This run uses the IHP SG13G2 PDK with a modified .lib file. The gates' delay, capacitance and power values were changed, so the results differ from those of the original IHP SG13G2. The other PDK files (.lef, .gds, wire RC) are unchanged.

$ cat src/rtl/riscv_pkg.sv
// Shared RISC-V core types and constants.
// Fetch entry bundle used between fetch buffer and decode.
package riscv_pkg;
  localparam int XLEN   = 32;
  localparam int INST_W = 32;
  localparam logic [XLEN-1:0] PC_STEP = 32'd4;

  typedef struct packed {
    logic [XLEN-1:0]   pc;
    logic [INST_W-1:0] inst;
  } fetch_entry_t;
endpackage

$ cat src/rtl/fetch_unit_if.sv
// Fetch stage bus: redirect in, imem req/rsp, decode handshake.
// master = fetch unit, slave = surrounding core/memory.
interface fetch_unit_if;
  import riscv_pkg::*;

  logic              redirect_valid;
  logic [XLEN-1:0]   redirect_pc;
  logic              imem_req_valid;
  logic [XLEN-1:0]   imem_req_addr;
  logic              imem_req_ready;
  logic              imem_rsp_valid;
  logic [INST_W-1:0] imem_rsp_data;
  logic              inst_valid;
  logic [INST_W-1:0] inst_data;
  logic [XLEN-1:0]   inst_pc;
  logic              inst_ready;

  modport master (
    input  redirect_valid, redirect_pc,
    output imem_req_valid, imem_req_addr,
    input  imem_req_ready, imem_rsp_valid, imem_rsp_data,
    output inst_valid, inst_data, inst_pc,
    input  inst_ready
  );

  modport slave (
    output redirect_valid, redirect_pc,
    input  imem_req_valid, imem_req_addr,
    output imem_req_ready, imem_rsp_valid, imem_rsp_data,
    input  inst_valid, inst_data, inst_pc,
    output inst_ready
  );
endinterface

$ cat src/rtl/fetch_fifo.sv
// Small synchronous FIFO of fetch entries.
// Flush wins over push/pop; head is read combinationally.
module fetch_fifo
  import riscv_pkg::*;
#(
  parameter  int DEPTH = 2,
  localparam int CW    = $clog2(DEPTH + 1),
  localparam int PW    = (DEPTH > 1) ? $clog2(DEPTH) : 1
) (
  input  logic         clk,
  input  logic         rst_n,
  input  logic         push,
  input  logic         pop,
  input  logic         flush,
  input  fetch_entry_t din,
  output logic [CW-1:0] count,
  output logic         empty,
  output logic         full,
  output fetch_entry_t head
);

  fetch_entry_t  mem_q [DEPTH];
  logic [PW-1:0] rd_ptr_q, rd_ptr_d;
  logic [PW-1:0] wr_ptr_q, wr_ptr_d;
  logic [CW-1:0] count_q, count_d;

  function automatic logic [PW-1:0] inc(
    input logic [PW-1:0] p
  );
    return (p == PW'(DEPTH - 1)) ? '0 : p + 1'b1;
  endfunction

  always_comb begin
    rd_ptr_d = rd_ptr_q;
    wr_ptr_d = wr_ptr_q;
    count_d  = count_q;
    if (flush) begin
      rd_ptr_d = '0;
      wr_ptr_d = '0;
      count_d  = '0;
    end else begin
      if (push) wr_ptr_d = inc(wr_ptr_q);
      if (pop)  rd_ptr_d = inc(rd_ptr_q);
      count_d = count_q + CW'(push) - CW'(pop);
    end
  end

  always_ff @(posedge clk) begin
    if (!rst_n) begin
      rd_ptr_q <= '0;
      wr_ptr_q <= '0;
      count_q  <= '0;
    end else begin
      rd_ptr_q <= rd_ptr_d;
      wr_ptr_q <= wr_ptr_d;
      count_q  <= count_d;
    end
  end

  always_ff @(posedge clk) begin
    if (push && !flush) mem_q[wr_ptr_q] <= din;
  end

  assign count = count_q;
  assign empty = (count_q == '0);
  assign full  = (count_q == CW'(DEPTH));
  assign head  = mem_q[rd_ptr_q];

endmodule

$ cat src/rtl/fetch_unit.sv
// Instruction fetch stage: PC, in-order imem requests,
// response buffering and redirect flush with drop counting.
module fetch_unit
  import riscv_pkg::*;
#(
  parameter logic [XLEN-1:0] RESET_PC   = 32'h0000_0000,
  parameter int              FIFO_DEPTH = 2
) (
  input logic          clk,
  input logic          rst_n,
  fetch_unit_if.master bus
);

  localparam int CW = $clog2(FIFO_DEPTH + 1);

  logic [XLEN-1:0] fetch_pc_q, fetch_pc_d;
  logic [XLEN-1:0] rsp_pc_q, rsp_pc_d;
  logic [CW-1:0]   out_q, out_d;
  logic [CW-1:0]   drop_q, drop_d;
  logic [CW-1:0]   fifo_count;
  logic            fifo_empty, fifo_full;
  fetch_entry_t    head, push_entry;
  logic            push, pop, rsp_ok, req_fire;
  logic [CW:0]     used;
  logic [XLEN-1:0] redir_pc;

  assign redir_pc = {bus.redirect_pc[XLEN-1:2], 2'b00};
  // credit covers both buffered and in-flight words
  assign used = {1'b0, fifo_count} + {1'b0, out_q};

  assign bus.imem_req_valid = rst_n && !bus.redirect_valid
                           && (used < (CW+1)'(FIFO_DEPTH));
  assign bus.imem_req_addr  = fetch_pc_q;
  assign req_fire = bus.imem_req_valid && bus.imem_req_ready;
  assign rsp_ok   = bus.imem_rsp_valid && (out_q != '0);

  assign bus.inst_valid = rst_n && !fifo_empty && !bus.redirect_valid;
  assign bus.inst_data  = head.inst;
  assign bus.inst_pc    = head.pc;

  assign pop  = bus.inst_valid && bus.inst_ready;
  assign push = rsp_ok && (drop_q == '0) && !bus.redirect_valid;
  assign push_entry = '{pc: rsp_pc_q, inst: bus.imem_rsp_data};

  always_comb begin
    fetch_pc_d = fetch_pc_q;
    rsp_pc_d   = rsp_pc_q;
    out_d      = out_q;
    drop_d     = drop_q;
    unique case (1'b1)
      bus.redirect_valid: begin
        fetch_pc_d = redir_pc;
        rsp_pc_d   = redir_pc;
        out_d      = out_q - CW'(rsp_ok);
        drop_d     = out_q - CW'(rsp_ok);
      end
      default: begin
        if (req_fire) fetch_pc_d = fetch_pc_q + PC_STEP;
        if (rsp_ok) begin
          if (drop_q != '0) drop_d = drop_q - 1'b1;
          else rsp_pc_d = rsp_pc_q + PC_STEP;
        end
        out_d = out_q + CW'(req_fire) - CW'(rsp_ok);
      end
    endcase
  end

  always_ff @(posedge clk) begin
    if (!rst_n) begin
      fetch_pc_q <= RESET_PC;
      rsp_pc_q   <= RESET_PC;
      out_q      <= '0;
      drop_q     <= '0;
    end else begin
      fetch_pc_q <= fetch_pc_d;
      rsp_pc_q   <= rsp_pc_d;
      out_q      <= out_d;
      drop_q     <= drop_d;
    end
  end

  fetch_fifo #(.DEPTH(FIFO_DEPTH)) u_fifo (
    .clk   (clk),
    .rst_n (rst_n),
    .push  (push),
    .pop   (pop),
    .flush (bus.redirect_valid),
    .din   (push_entry),
    .count (fifo_count),
    .empty (fifo_empty),
    .full  (fifo_full),
    .head  (head)
  );

  a_no_stray_rsp: assert property (@(posedge clk) disable iff (!rst_n)
    !(bus.imem_rsp_valid && out_q == '0));

  a_no_push_full: assert property (@(posedge clk) disable iff (!rst_n)
    !(push && fifo_full));

endmodule

$ cat src/flat_wrapper.sv
// flat-port wrapper written by rule: the top's interface ports become plain ports
module fetch_unit_flat import riscv_pkg::*;
#(
  parameter logic [XLEN-1:0] RESET_PC   = 32'h0000_0000,
  parameter int              FIFO_DEPTH = 2
)
  (clk, rst_n, bus_redirect_valid, bus_redirect_pc, bus_imem_req_valid, bus_imem_req_addr, bus_imem_req_ready, bus_imem_rsp_valid, bus_imem_rsp_data, bus_inst_valid, bus_inst_data, bus_inst_pc, bus_inst_ready);
  fetch_unit_if bus_i ();
  input logic clk;
  input logic rst_n;
  input wire logic [$bits(bus_i.redirect_valid)-1:0] bus_redirect_valid;
  input wire logic [$bits(bus_i.redirect_pc)-1:0] bus_redirect_pc;
  output wire logic [$bits(bus_i.imem_req_valid)-1:0] bus_imem_req_valid;
  output wire logic [$bits(bus_i.imem_req_addr)-1:0] bus_imem_req_addr;
  input wire logic [$bits(bus_i.imem_req_ready)-1:0] bus_imem_req_ready;
  input wire logic [$bits(bus_i.imem_rsp_valid)-1:0] bus_imem_rsp_valid;
  input wire logic [$bits(bus_i.imem_rsp_data)-1:0] bus_imem_rsp_data;
  output wire logic [$bits(bus_i.inst_valid)-1:0] bus_inst_valid;
  output wire logic [$bits(bus_i.inst_data)-1:0] bus_inst_data;
  output wire logic [$bits(bus_i.inst_pc)-1:0] bus_inst_pc;
  input wire logic [$bits(bus_i.inst_ready)-1:0] bus_inst_ready;
  assign bus_i.redirect_valid = bus_redirect_valid;
  assign bus_i.redirect_pc = bus_redirect_pc;
  assign bus_imem_req_valid = bus_i.imem_req_valid;
  assign bus_imem_req_addr = bus_i.imem_req_addr;
  assign bus_i.imem_req_ready = bus_imem_req_ready;
  assign bus_i.imem_rsp_valid = bus_imem_rsp_valid;
  assign bus_i.imem_rsp_data = bus_imem_rsp_data;
  assign bus_inst_valid = bus_i.inst_valid;
  assign bus_inst_data = bus_i.inst_data;
  assign bus_inst_pc = bus_i.inst_pc;
  assign bus_i.inst_ready = bus_inst_ready;
  fetch_unit #(.RESET_PC(RESET_PC), .FIFO_DEPTH(FIFO_DEPTH)) u_core (.clk(clk), .rst_n(rst_n), .bus(bus_i));
endmodule
$ cat config.mk
export PLATFORM = ihp-sg13g2
export DESIGN_NAME = fetch_unit_flat
export DESIGN_NICKNAME = d
export VERILOG_FILES = /design/src/rtl/riscv_pkg.sv /design/src/rtl/fetch_unit_if.sv /design/src/rtl/fetch_fifo.sv /design/src/rtl/fetch_unit.sv /design/src/flat_wrapper.sv
export SDC_FILE = /design/constraint.sdc
export NUM_CORES = 1
export LEC_CHECK = 0
export BUFFER_PORTS_ARGS = -buffer_cell sg13g2_buf_2
export CORE_ASPECT_RATIO = 1.1
export CORE_UTILIZATION = 46
export CTS_CLUSTER_SIZE = 5
export DETAILED_ROUTE_END_ITERATION = 6
export LIB_FILES = /design/modified/sg13g2_stdcell_typ_1p20V_25C.lib
export PLACE_DENSITY = 0.75
export SLEW_MARGIN = 40
export SYNTH_ARGS = -nofsm -noshare
export SYNTH_HDL_FRONTEND = slang
export SYNTH_SLANG_ARGS = --single-unit
$ cat constraint.sdc
create_clock -name clk -period 2.35 [get_ports clk]
set_clock_uncertainty 0.05 [all_clocks]
set_input_delay 0.235 -clock clk [delete_from_list [all_inputs] [get_ports clk]]
set_output_delay 0.235 -clock clk [all_outputs]
set_load 0.005 [all_outputs]
$ cat ihp-sg13g2_excerpts/config.mk
# Excerpt of ihp-sg13g2/config.mk
# A value set with ?= is a default, which the design's own settings replace.
export DONT_USE_CELLS += \
sg13g2_lgcp_1 \
sg13g2_sighold \
sg13g2_slgcp_1 \
sg13g2_dfrbp_2
export IO_PLACER_V ?= Metal2
export IO_PLACER_H ?= Metal3
export CORE_MARGIN ?= 17.5
export PLACE_DENSITY ?= 0.65
export MIN_ROUTING_LAYER    ?= Metal2
export MAX_ROUTING_LAYER    ?= Metal5
$ cat ihp-sg13g2_excerpts/tech.lef
# Excerpt of ihp-sg13g2/lef/sg13g2_tech.lef
LAYER Metal2
  TYPE ROUTING ;
  DIRECTION VERTICAL ;
  PITCH 0.48 ;
  WIDTH 0.20 ;
END Metal2
LAYER Metal3
  TYPE ROUTING ;
  DIRECTION HORIZONTAL ;
  PITCH 0.42 ;
  WIDTH 0.20 ;
END Metal3
LAYER Metal4
  TYPE ROUTING ;
  DIRECTION VERTICAL ;
  PITCH 0.48 ;
  WIDTH 0.20 ;
END Metal4
LAYER Metal5
  TYPE ROUTING ;
  DIRECTION HORIZONTAL ;
  PITCH 0.42 ;
  WIDTH 0.20 ;
END Metal5
# Excerpt of ihp-sg13g2/lef/sg13g2_stdcell.lef
SITE CoreSite
  CLASS CORE ;
  SIZE 0.48 BY 3.78 ;
END CoreSite
$ cat ihp-sg13g2_excerpts/setRC.tcl
# Excerpt of ihp-sg13g2/setRC.tcl
# Resistance in kohm and capacitance in pF, per um of wire. Final timing uses extracted values instead.
set_layer_rc -layer Metal2 -resistance 2.53519E-03 -capacitance 1.69121E-04
set_layer_rc -layer Metal3 -resistance 1.54329E-03 -capacitance 1.82832E-04
set_layer_rc -layer Metal4 -resistance 6.31424E-04 -capacitance 1.66454E-04
set_layer_rc -layer Metal5 -resistance 6.84051E-04 -capacitance 8.57431E-05
set_wire_rc -signal -resistance 2.07259E-03 -capacitance 1.73072E-04
set_wire_rc -clock -resistance 2.48603E-03 -capacitance 1.44812E-04
$ cat ihp-sg13g2_excerpts/modified/cells.lib
/* modified .lib: these are not the original PDK's values */
/* An excerpt, not the whole library; the values are the modified ones that the flow read. Cells:
   for some kinds of gate, the type with the most instances after synthesis. Some cells of the worst
   setup path after synthesis are included. Some of that path's arcs have their delay table, with
   only the index points near the path's slews and loads. Of an arc's conditions, only those that
   set its delay on the path are kept. Further tables are examples, with their first few index
   points only. Everything else is left out. */
/* /design/modified/sg13g2_stdcell_typ_1p20V_25C.lib (modified) */
library (sg13g2_stdcell_typ_1p20V_25C) {
  delay_model : table_lookup;
  capacitive_load_unit (1,pf);
  leakage_power_unit : "1pW";
  time_unit : "1ns";
  voltage_unit : "1V";
  nom_voltage : 1.2;
  power_lut_template (POWER_7x7ds1) {
    variable_1 : input_transition_time;
    variable_2 : total_output_net_capacitance;
  }
  lu_table_template (TIMING_DELAY_7x7ds1) {
    variable_1 : input_net_transition;
    variable_2 : total_output_net_capacitance;
  }
  power_lut_template (passive_POWER_7x1ds1) {
    variable_1 : input_transition_time;
  }
  cell (sg13g2_a21oi_1) {
    area : 9.072;
    cell_leakage_power : 240.402;
    pin (Y) {
      direction : "output";
      function : "!((A1*A2)+B1)";
      timing () {
        related_pin : "A1";
        timing_sense : negative_unate;
        timing_type : combinational;
        cell_rise (TIMING_DELAY_7x7ds1) {
          index_1 ("0.0186, 0.0966, 0.174");
          index_2 ("0.001, 0.0234, 0.039");
          values ( \
            "0.0576995, 0.219805, 0.330545", \
            "0.0893568, 0.259729, 0.370991", \
            "0.106686, 0.293296, 0.405974" \
          );
        }
      }
      internal_power () {
        related_pin : "B1";
        rise_power (POWER_7x7ds1) {
          index_1 ("0.0186, 0.0966, 0.174");
          index_2 ("0.001, 0.0234");
          values ( \
            "0.00143311, 0.00171904", \
            "0.00139512, 0.00156001", \
            "0.00149353, 0.00151109" \
          );
        }
      }
    }
    pin (A1) {
      direction : "input";
      capacitance : 0.00277281;
    }
    pin (A2) {
      direction : "input";
      capacitance : 0.00280553;
    }
    pin (B1) {
      direction : "input";
      capacitance : 0.00264803;
    }
  }
  cell (sg13g2_and2_1) {
    area : 9.072;
    cell_leakage_power : 209.167;
    pin (X) {
      direction : "output";
      function : "(A*B)";
      timing () {
        related_pin : "B";
        timing_sense : positive_unate;
        timing_type : combinational;
        cell_rise (TIMING_DELAY_7x7ds1) {
          index_1 ("0.0966, 0.174, 0.3294");
          index_2 ("0.001, 0.0234, 0.039");
          values ( \
            "0.146566, 0.246836, 0.309686", \
            "0.176918, 0.278914, 0.341846", \
            "0.2207, 0.32633, 0.38915" \
          );
        }
      }
    }
    pin (A) {
      direction : "input";
      capacitance : 0.00310192;
    }
    pin (B) {
      direction : "input";
      capacitance : 0.00309407;
    }
  }
  cell (sg13g2_buf_1) {
    area : 7.2576;
    cell_leakage_power : 186.436;
    pin (X) {
      direction : "output";
      function : "A";
    }
    pin (A) {
      direction : "input";
      capacitance : 0.00276134;
    }
  }
  cell (sg13g2_buf_4) {
    area : 14.5152;
    pin (X) {
      direction : "output";
      function : "A";
      timing () {
        related_pin : "A";
        timing_sense : positive_unate;
        timing_type : combinational;
        cell_rise (TIMING_DELAY_7x7ds1) {
          index_1 ("0.0186, 0.0966, 0.174");
          index_2 ("0.001, 0.0936, 0.156");
          values ( \
            "0.0680282, 0.140613, 0.182874", \
            "0.10806, 0.18178, 0.223821", \
            "0.136386, 0.212481, 0.25436" \
          );
        }
      }
    }
    pin (A) {
      direction : "input";
      capacitance : 0.00451662;
    }
  }
  cell (sg13g2_dfrbpq_1) {
    area : 48.9888;
    cell_leakage_power : 587.093;
    pin (Q) {
      direction : "output";
      function : "IQ";
      timing () {
        related_pin : "CLK";
        timing_sense : non_unate;
        timing_type : rising_edge;
        cell_fall (TIMING_DELAY_7x7ds1) {
          index_1 ("0.0186, 0.0966");
          index_2 ("0.001, 0.0234, 0.039");
          values ( \
            "0.234513, 0.317859, 0.370471", \
            "0.291679, 0.375217, 0.428037" \
          );
        }
      }
    }
    pin (CLK) {
      direction : "input";
      capacitance : 0.0026035;
      internal_power () {
        rise_power (passive_POWER_7x1ds1) {
          index_1 ("0.0186, 0.0966, 0.174");
          values ( \
            "0.00961072, 0.00927463, 0.0092976" \
          );
        }
      }
    }
    pin (D) {
      direction : "input";
      capacitance : 0.00133444;
    }
    pin (RESET_B) {
      direction : "input";
      capacitance : 0.00478146;
    }
    ff (IQ,IQN) {
      clear : "RESET_B'";
      clocked_on : "CLK";
      next_state : "D";
    }
  }
  cell (sg13g2_inv_1) {
    area : 5.4432;
    cell_leakage_power : 98.285;
    pin (Y) {
      direction : "output";
      function : "!(A)";
      timing () {
        related_pin : "A";
        timing_sense : negative_unate;
        timing_type : combinational;
        cell_rise (TIMING_DELAY_7x7ds1) {
          index_1 ("0.0186, 0.0966");
          index_2 ("0.001, 0.0234");
          values ( \
            "0.0255002, 0.105272", \
            "0.0493934, 0.15795" \
          );
        }
      }
    }
    pin (A) {
      direction : "input";
      capacitance : 0.00344094;
    }
  }
  cell (sg13g2_mux2_1) {
    area : 18.144;
    cell_leakage_power : 339.948;
    pin (X) {
      direction : "output";
      function : "(!S*A0)+(S*A1)";
      timing () {
        related_pin : "S";
        timing_sense : negative_unate;
        timing_type : combinational;
        when : "(A0 * !A1)";
        cell_fall (TIMING_DELAY_7x7ds1) {
          index_1 ("0.0966, 0.174");
          index_2 ("0.001, 0.0234");
          values ( \
            "0.166832, 0.230857", \
            "0.187468, 0.251378" \
          );
        }
      }
      internal_power () {
        related_pin : "S";
        rise_power (POWER_7x7ds1) {
          index_1 ("0.0186, 0.0966");
          index_2 ("0.001, 0.0234, 0.039");
          values ( \
            "0.00798756, 0.00832249, 0.00834669", \
            "0.00790718, 0.00822512, 0.00827651" \
          );
        }
      }
    }
    pin (A0) {
      direction : "input";
      capacitance : 0.00305861;
    }
    pin (A1) {
      direction : "input";
      capacitance : 0.00317307;
    }
    pin (S) {
      direction : "input";
      capacitance : 0.00555534;
    }
  }
  cell (sg13g2_nand3_1) {
    area : 9.072;
    cell_leakage_power : 95.9033;
    pin (Y) {
      direction : "output";
      function : "!(A*B*C)";
      timing () {
        related_pin : "A";
        timing_sense : negative_unate;
        timing_type : combinational;
        cell_rise (TIMING_DELAY_7x7ds1) {
          index_1 ("0.0186, 0.0966");
          index_2 ("0.001, 0.0234");
          values ( \
            "0.0258748, 0.0902811", \
            "0.0497871, 0.133692" \
          );
        }
      }
    }
    pin (A) {
      direction : "input";
      capacitance : 0.00299496;
    }
    pin (B) {
      direction : "input";
      capacitance : 0.00312987;
    }
    pin (C) {
      direction : "input";
      capacitance : 0.00309834;
    }
  }
  cell (sg13g2_nor2_1) {
    area : 7.2576;
    cell_leakage_power : 94.5328;
    pin (Y) {
      direction : "output";
      function : "!(A+B)";
      timing () {
        related_pin : "B";
        timing_sense : negative_unate;
        timing_type : combinational;
        cell_rise (TIMING_DELAY_7x7ds1) {
          index_1 ("0.0186, 0.0966");
          index_2 ("0.001, 0.0234");
          values ( \
            "0.0467857, 0.221607", \
            "0.0769802, 0.268208" \
          );
        }
      }
    }
    pin (A) {
      direction : "input";
      capacitance : 0.00285824;
    }
    pin (B) {
      direction : "input";
      capacitance : 0.00274392;
    }
  }
  cell (sg13g2_o21ai_1) {
    area : 9.072;
    cell_leakage_power : 139.304;
    pin (Y) {
      direction : "output";
      function : "!((A1+A2)*B1)";
      timing () {
        related_pin : "A1";
        timing_sense : negative_unate;
        timing_type : combinational;
        cell_rise (TIMING_DELAY_7x7ds1) {
          index_1 ("0.0186, 0.0966, 0.174");
          index_2 ("0.001, 0.0234, 0.039");
          values ( \
            "0.0655047, 0.219154, 0.324364", \
            "0.0934413, 0.250911, 0.356399", \
            "0.111606, 0.27809, 0.383963" \
          );
        }
      }
    }
    pin (A1) {
      direction : "input";
      capacitance : 0.00404586;
    }
    pin (A2) {
      direction : "input";
      capacitance : 0.00400872;
    }
    pin (B1) {
      direction : "input";
      capacitance : 0.00385156;
    }
  }
  cell (sg13g2_or2_1) {
    area : 9.072;
    cell_leakage_power : 116.044;
    pin (X) {
      direction : "output";
      function : "(A+B)";
      timing () {
        related_pin : "B";
        timing_sense : positive_unate;
        timing_type : combinational;
        cell_fall (TIMING_DELAY_7x7ds1) {
          index_1 ("0.0186, 0.0966, 0.174");
          index_2 ("0.001, 0.0234, 0.039");
          values ( \
            "0.133325, 0.233732, 0.289309", \
            "0.182864, 0.284613, 0.340693", \
            "0.218, 0.322096, 0.378538" \
          );
        }
      }
    }
    pin (A) {
      direction : "input";
      capacitance : 0.00224656;
    }
    pin (B) {
      direction : "input";
      capacitance : 0.00209038;
    }
  }
  cell (sg13g2_tiehi) {
    area : 7.2576;
    cell_leakage_power : 60.3887;
    pin (L_HI) {
      direction : "output";
      function : "1";
    }
  }
  cell (sg13g2_xor2_1) {
    area : 14.5152;
    cell_leakage_power : 321.582;
    pin (X) {
      direction : "output";
      function : "(A^B)";
      timing () {
        related_pin : "A";
        timing_sense : non_unate;
        timing_type : combinational;
        cell_rise (TIMING_DELAY_7x7ds1) {
          index_1 ("0.0186, 0.0966");
          index_2 ("0.001, 0.0234, 0.039");
          values ( \
            "0.0863275, 0.28028, 0.413119", \
            "0.128389, 0.328937, 0.462208" \
          );
        }
      }
    }
    pin (A) {
      direction : "input";
      capacitance : 0.00586018;
    }
    pin (B) {
      direction : "input";
      capacitance : 0.00523832;
    }
  }
}
(results with the modified .lib)
# The excerpt's cells in the synthesized netlist
synth_cells_by_type:
  columns: ["cell_type", "n", "total_area_um2"]
  rows:
  - ["dfrbpq_1", 193, 9454.8]
  - ["mux2_1", 192, 3483.6]
  - ["a21oi_1", 52, 471.7]
  - ["o21ai_1", 47, 426.4]
  - ["buf_1", 41, 297.6]
  - ["nor2_1", 35, 254.0]
  - ["nand3_1", 30, 272.2]
  - ["xor2_1", 28, 406.4]
  - ["and2_1", 25, 226.8]
  - ["inv_1", 16, 87.1]
  - ["buf_4", 5, 72.6]
  - ["or2_1", 4, 36.3]
  - ["tiehi", 1, 7.3]
  - ["types not in the excerpt (17)", 156, 1625.2]
  - ["total", 825, 17122.0]

# Cell delays on the worst setup path before layout
# No wires, ideal clock.
synth_launch:
  path_kind: "flip-flop to flip-flop"
  launch_clock_arrival_ns: 0.0000
synth_path_arcs:
  columns: ["cell_type", "arc", "edges", "in_slew_ns", "output_load_pF", "arc_delay_ns"]
  rows:
  - ["dfrbpq_1", "CLK -> Q", "rise -> fall", 0.0000, 0.0122, 0.2624]
  - ["or2_1", "A -> X", "fall -> fall", 0.0706, 0.0031, 0.1838]
  - ["buf_2", "A -> X", "fall -> fall", 0.0451, 0.0157, 0.0895]
  - ["or2_1", "B -> X", "fall -> fall", 0.0362, 0.0031, 0.1541]
  - ["buf_2", "A -> X", "fall -> fall", 0.0450, 0.0213, 0.0968]
  - ["nor2_1", "B -> Y", "fall -> rise", 0.0439, 0.0089, 0.1203]
  - ["and2_1", "B -> X", "rise -> rise", 0.1278, 0.0047, 0.1755]
  - ["buf_4", "A -> X", "rise -> rise", 0.0510, 0.0365, 0.1127]
  - ["buf_2", "A -> X", "rise -> rise", 0.0517, 0.0561, 0.1493]
  - ["mux2_1", "S -> X", "rise -> fall", 0.1180, 0.0013, 0.1735]
synth_capture:
  t_arrival_ns: 1.5180
  required_ns: 2.1145
  slack_ns: 0.5965

(results with the modified .lib)
==> summary.txt <==
post-CTS setup buffer count: 0
Die ar.: 52000 um^2
gr usage total: 0.0841
Non-Filler Instances: 1283
grt Metal3 use: 0.136
FILL cells: 1838
HP Start: bus_redirect_pc[27]
H-tree levels: 5
TritonCTS Buffers: 49
final hold violations: 0
Post-DRT Antenna Nets: 0
diode count: 0
HP Class: input port to flip-flop
FF-to-FF setup slack: 0.19 ns
number of distinct library cells after synthesis: 30
LEAKAGE: 1.21 uW
Remaining DRCs: 0
slowest cell on the critical path: or2_1
P_sw: 1470 uW
insertion delay to the later sink of the worst-skew pair: 0.38 ns
TritonCTS clock tree: built
DR WL/cell: 25.3 um
grt ovf: 0
CTS-repair resized insts: 0
Main synth FF type: dfrbpq_1
RR Startpoint: u_core.drop_q[0]
DR pass1 iterations: 5
initial antenna violation count: 0
Clock Sinks: 193
sequential cell area fraction in the yosys report: 0.552
worst-margin pin slew: 0.453 ns
Crit. End Element: flip-flop
share of cells above drive strength 1: 0.176
largest net degree at the start of global routing: 17
Startpoint Class: flip-flop
Vias: 7040
clock power share: 0.368
cell total after placement: 1201
Clock Tree Buf Depth: 3
RSZ-0062 raised after global routing: no
Reg area: 9450 um^2
Tapcells: 0
total number of yosys warnings: 1
relative slew slack: 0.820
max-cap violation count: 0
worst hold path stage count: 3
critical path class: flip-flop to flip-flop
die width: 219 um
Port Buffer Count: 161
GR Util Metal4: 0
worst vdd ir: 4.11 mV
IO Pins: 168
Tcrit/Tclk final: 0.917
reg2reg path depth: 7
Worst Hold End: u_core.rsp_pc_q[27]
failing checks: fanout limit
Slew Viols, Final: 0
PwrDens: 358 nW/um^2
sw frac: 0.185
Metal2 Use GR: 0.208
Syn Inst Count: 825
number of global-route vias before repair: 7482
hold slack: 0.0348 ns
cell internal pwr: 6470 uW
end of the worst register-to-register path: u_core.u_fifo.mem_q[1][27]
DR vias/cell: 5.49
first-pass GRT wire length: 50300 um
setup TNS: 0 ns
total wire length: 32500 um
slowest stage delay, CP: 0.32 ns
Combinational Power Share: 0.087
footprint of the multi-input gates: 7060 um^2
max-fanout violation count: 1
Clock Tree Root: buf_8
clk slew on worst S/H paths: 0.03 ns
nets: 1354
drt first-iter violations: 354
die height: 237 um
Most Crowded Layer GR: Metal2
post-synthesis sequential element count: 193
mapped cell area: 17100 um^2
Worst Path Required: 2.51 ns
Max Fclk: 0.464 GHz
num rows: 53
Crit path top cell by count: or2_1
Crit Path Max Fanout: 8
routability cong.: 0.561
endpoints failing setup: 0
total core area: 36700 um^2
hold_buf cts: 28
Post-Syn Area per Cell: 20.8 um^2
Initial Util: 0.466
area delta synth->final: 29.5%
Seq pwr share: 0.545
status: complete, but fails checks
crit path DAT: 2.31 ns
minimum clock period: 2.16 ns
hpwl dp: 25200 um
critical path, cell by cell: or2_1 -> or2_1 -> nor2_1 -> and2_1 -> buf_2 -> buf_1 -> mux2_1
[stage by stage]
step	instance area, um^2	setup slack (ns)	power (uW)	util
after global routing	22200	0.0280	8250	0.603
final	22200	0.194	7940	0.603
after global placement	20100	0.237	5000	0.548
after CTS	22100	0.161	8000	0.602
after floorplan	18500	0.597	4670	-
after detailed placement	20100	0.190	5020	0.548
[worst max-delay path, delay by kind of cell (launching register included)]
family	cells	cell delay, ns
flops	1	0.29
buf+inv	2	0.42
mux	1	0.21
simple gates	4	1.00
[power by group through the flow]
stage / clock, uW / combinational, uW / sequential, uW
floorplan: 0 / 351 / 4320
global placement: 0 / 650 / 4350
detailed placement: 0 / 658 / 4360
CTS: 2980 / 693 / 4330
global route: 3130 / 771 / 4350
finish: 2920 / 692 / 4330
[synthesized netlist by cell type, types with 2 or more instances]
master / number / share of area
or3_1: 2 / 0.0015
nand2_1: 26 / 0.011
buf_1: 41 / 0.017
and3_1: 8 / 0.0059
o21ai_1: 47 / 0.025
buf_2: 15 / 0.0079
dfrbpq_1: 193 / 0.55
buf_4: 5 / 0.0042
and4_1: 2 / 0.0017
nand4_1: 26 / 0.017
a221oi_1: 5 / 0.0042
a21oi_1: 52 / 0.028
xnor2_1: 10 / 0.0085
nand2b_1: 10 / 0.0053
a21o_1: 2 / 0.0015
a22oi_1: 13 / 0.0082
nor4_2: 3 / 0.0038
nor4_1: 6 / 0.0038
xor2_1: 28 / 0.024
or2_1: 4 / 0.0021
nor2_1: 35 / 0.015
and2_1: 25 / 0.013
nand3_1: 30 / 0.016
nor2b_1: 8 / 0.0042
mux2_1: 192 / 0.20
inv_1: 16 / 0.0051
nor3_1: 18 / 0.0095
[layout by cell type, fill, tap and decap left out]
cell type / Yosys / routed
buf_2: 15 / 172
nand2b_1: 10 / 10
buf_1: 41 / 69
inv_1: 16 / 16
xnor2_1: 10 / 10
nand3b_1: 1 / 1
nor2b_1: 8 / 8
a221oi_1: 5 / 5
and2_1: 25 / 25
nand4_1: 26 / 26
a22oi_1: 13 / 13
a21o_1: 2 / 2
and3_1: 8 / 8
tiehi: 1 / 193
nand2_1: 26 / 26
nand3_1: 30 / 30
nor3_1: 18 / 18
a21oi_1: 52 / 52
buf_16: 0 / 16
dfrbpq_1: 193 / 193
nor4_1: 6 / 6
dlygate4sd3_1: 0 / 32
xor2_1: 28 / 28
buf_8: 0 / 35
nor4_2: 3 / 3
mux2_1: 192 / 192
and4_1: 2 / 2
nor2_1: 35 / 35
o21ai_1: 47 / 47
or3_1: 2 / 2
or2_1: 4 / 4
tielo: 1 / 4
[metal layers]
layer / vias to the layer above / wire length (um) / part of all wire
Metal3: 127 / 15100 / 0.46
Metal4: 2 / 700 / 0.022
Metal2: 3094 / 16700 / 0.51
Metal1: 3817 / - / -
Metal5: - / 17 / 0.00052
[registers in the layout, indices dropped and copies added (netlist names), named ones only]
signal	count
u_core.u_fifo.wr_ptr_q	1
u_core.u_fifo.rd_ptr_q	1
u_core.u_fifo.count	2
u_core.u_fifo.mem_q	124
u_core.rsp_pc_q	30
u_core.out_q	2
u_core.drop_q	2
u_core.bus.imem_req_addr	30
[worst max path at each step]
| stage | startpoint | to | slack [ns] | depth (start not counted) |
|---|---|---|---|---|
| 4_1_cts | u_core.drop_q[0] | u_core.u_fifo.mem_q[1][27] | 0.16 | 7 |
| 3_3_place_gp | u_core.drop_q[0] | u_core.u_fifo.mem_q[1][29] | 0.24 | 7 |
| 3_5_place_dp | u_core.drop_q[0] | u_core.u_fifo.mem_q[1][29] | 0.19 | 7 |
| 6_report | u_core.drop_q[0] | u_core.u_fifo.mem_q[1][27] | 0.19 | 7 |
| 2_1_floorplan | u_core.drop_q[0] | u_core.u_fifo.mem_q[1][34] | 0.60 | 9 |
| 5_1_grt | u_core.drop_q[0] | u_core.u_fifo.mem_q[1][29] | 0.03 | 7 |
[logic make-up after synthesis]
| logic type | count (synthesis) | synth area share |
|---|---|---|
| and+or+nand+nor | 204 | 0.110 |
| DFF | 193 | 0.552 |
| muxes | 192 | 0.203 |
| AOI/OAI and AO/OA | 119 | 0.0664 |
| buffers and inverters | 77 | 0.0347 |
| xor gates and xnor gates | 38 | 0.0322 |
| other | 2 | 0.000848 |
[final cells by class]
class,count,area share
Sequential cell,193,0.427
Inverter,16,0.00393
Clock buffer,50,0.0682
Tie cell,197,0.0645
Timing Repair Buffer,274,0.118
Multi-Input combinational cell,553,0.318
No activity file was read; power rests on OpenSTA's default activity.
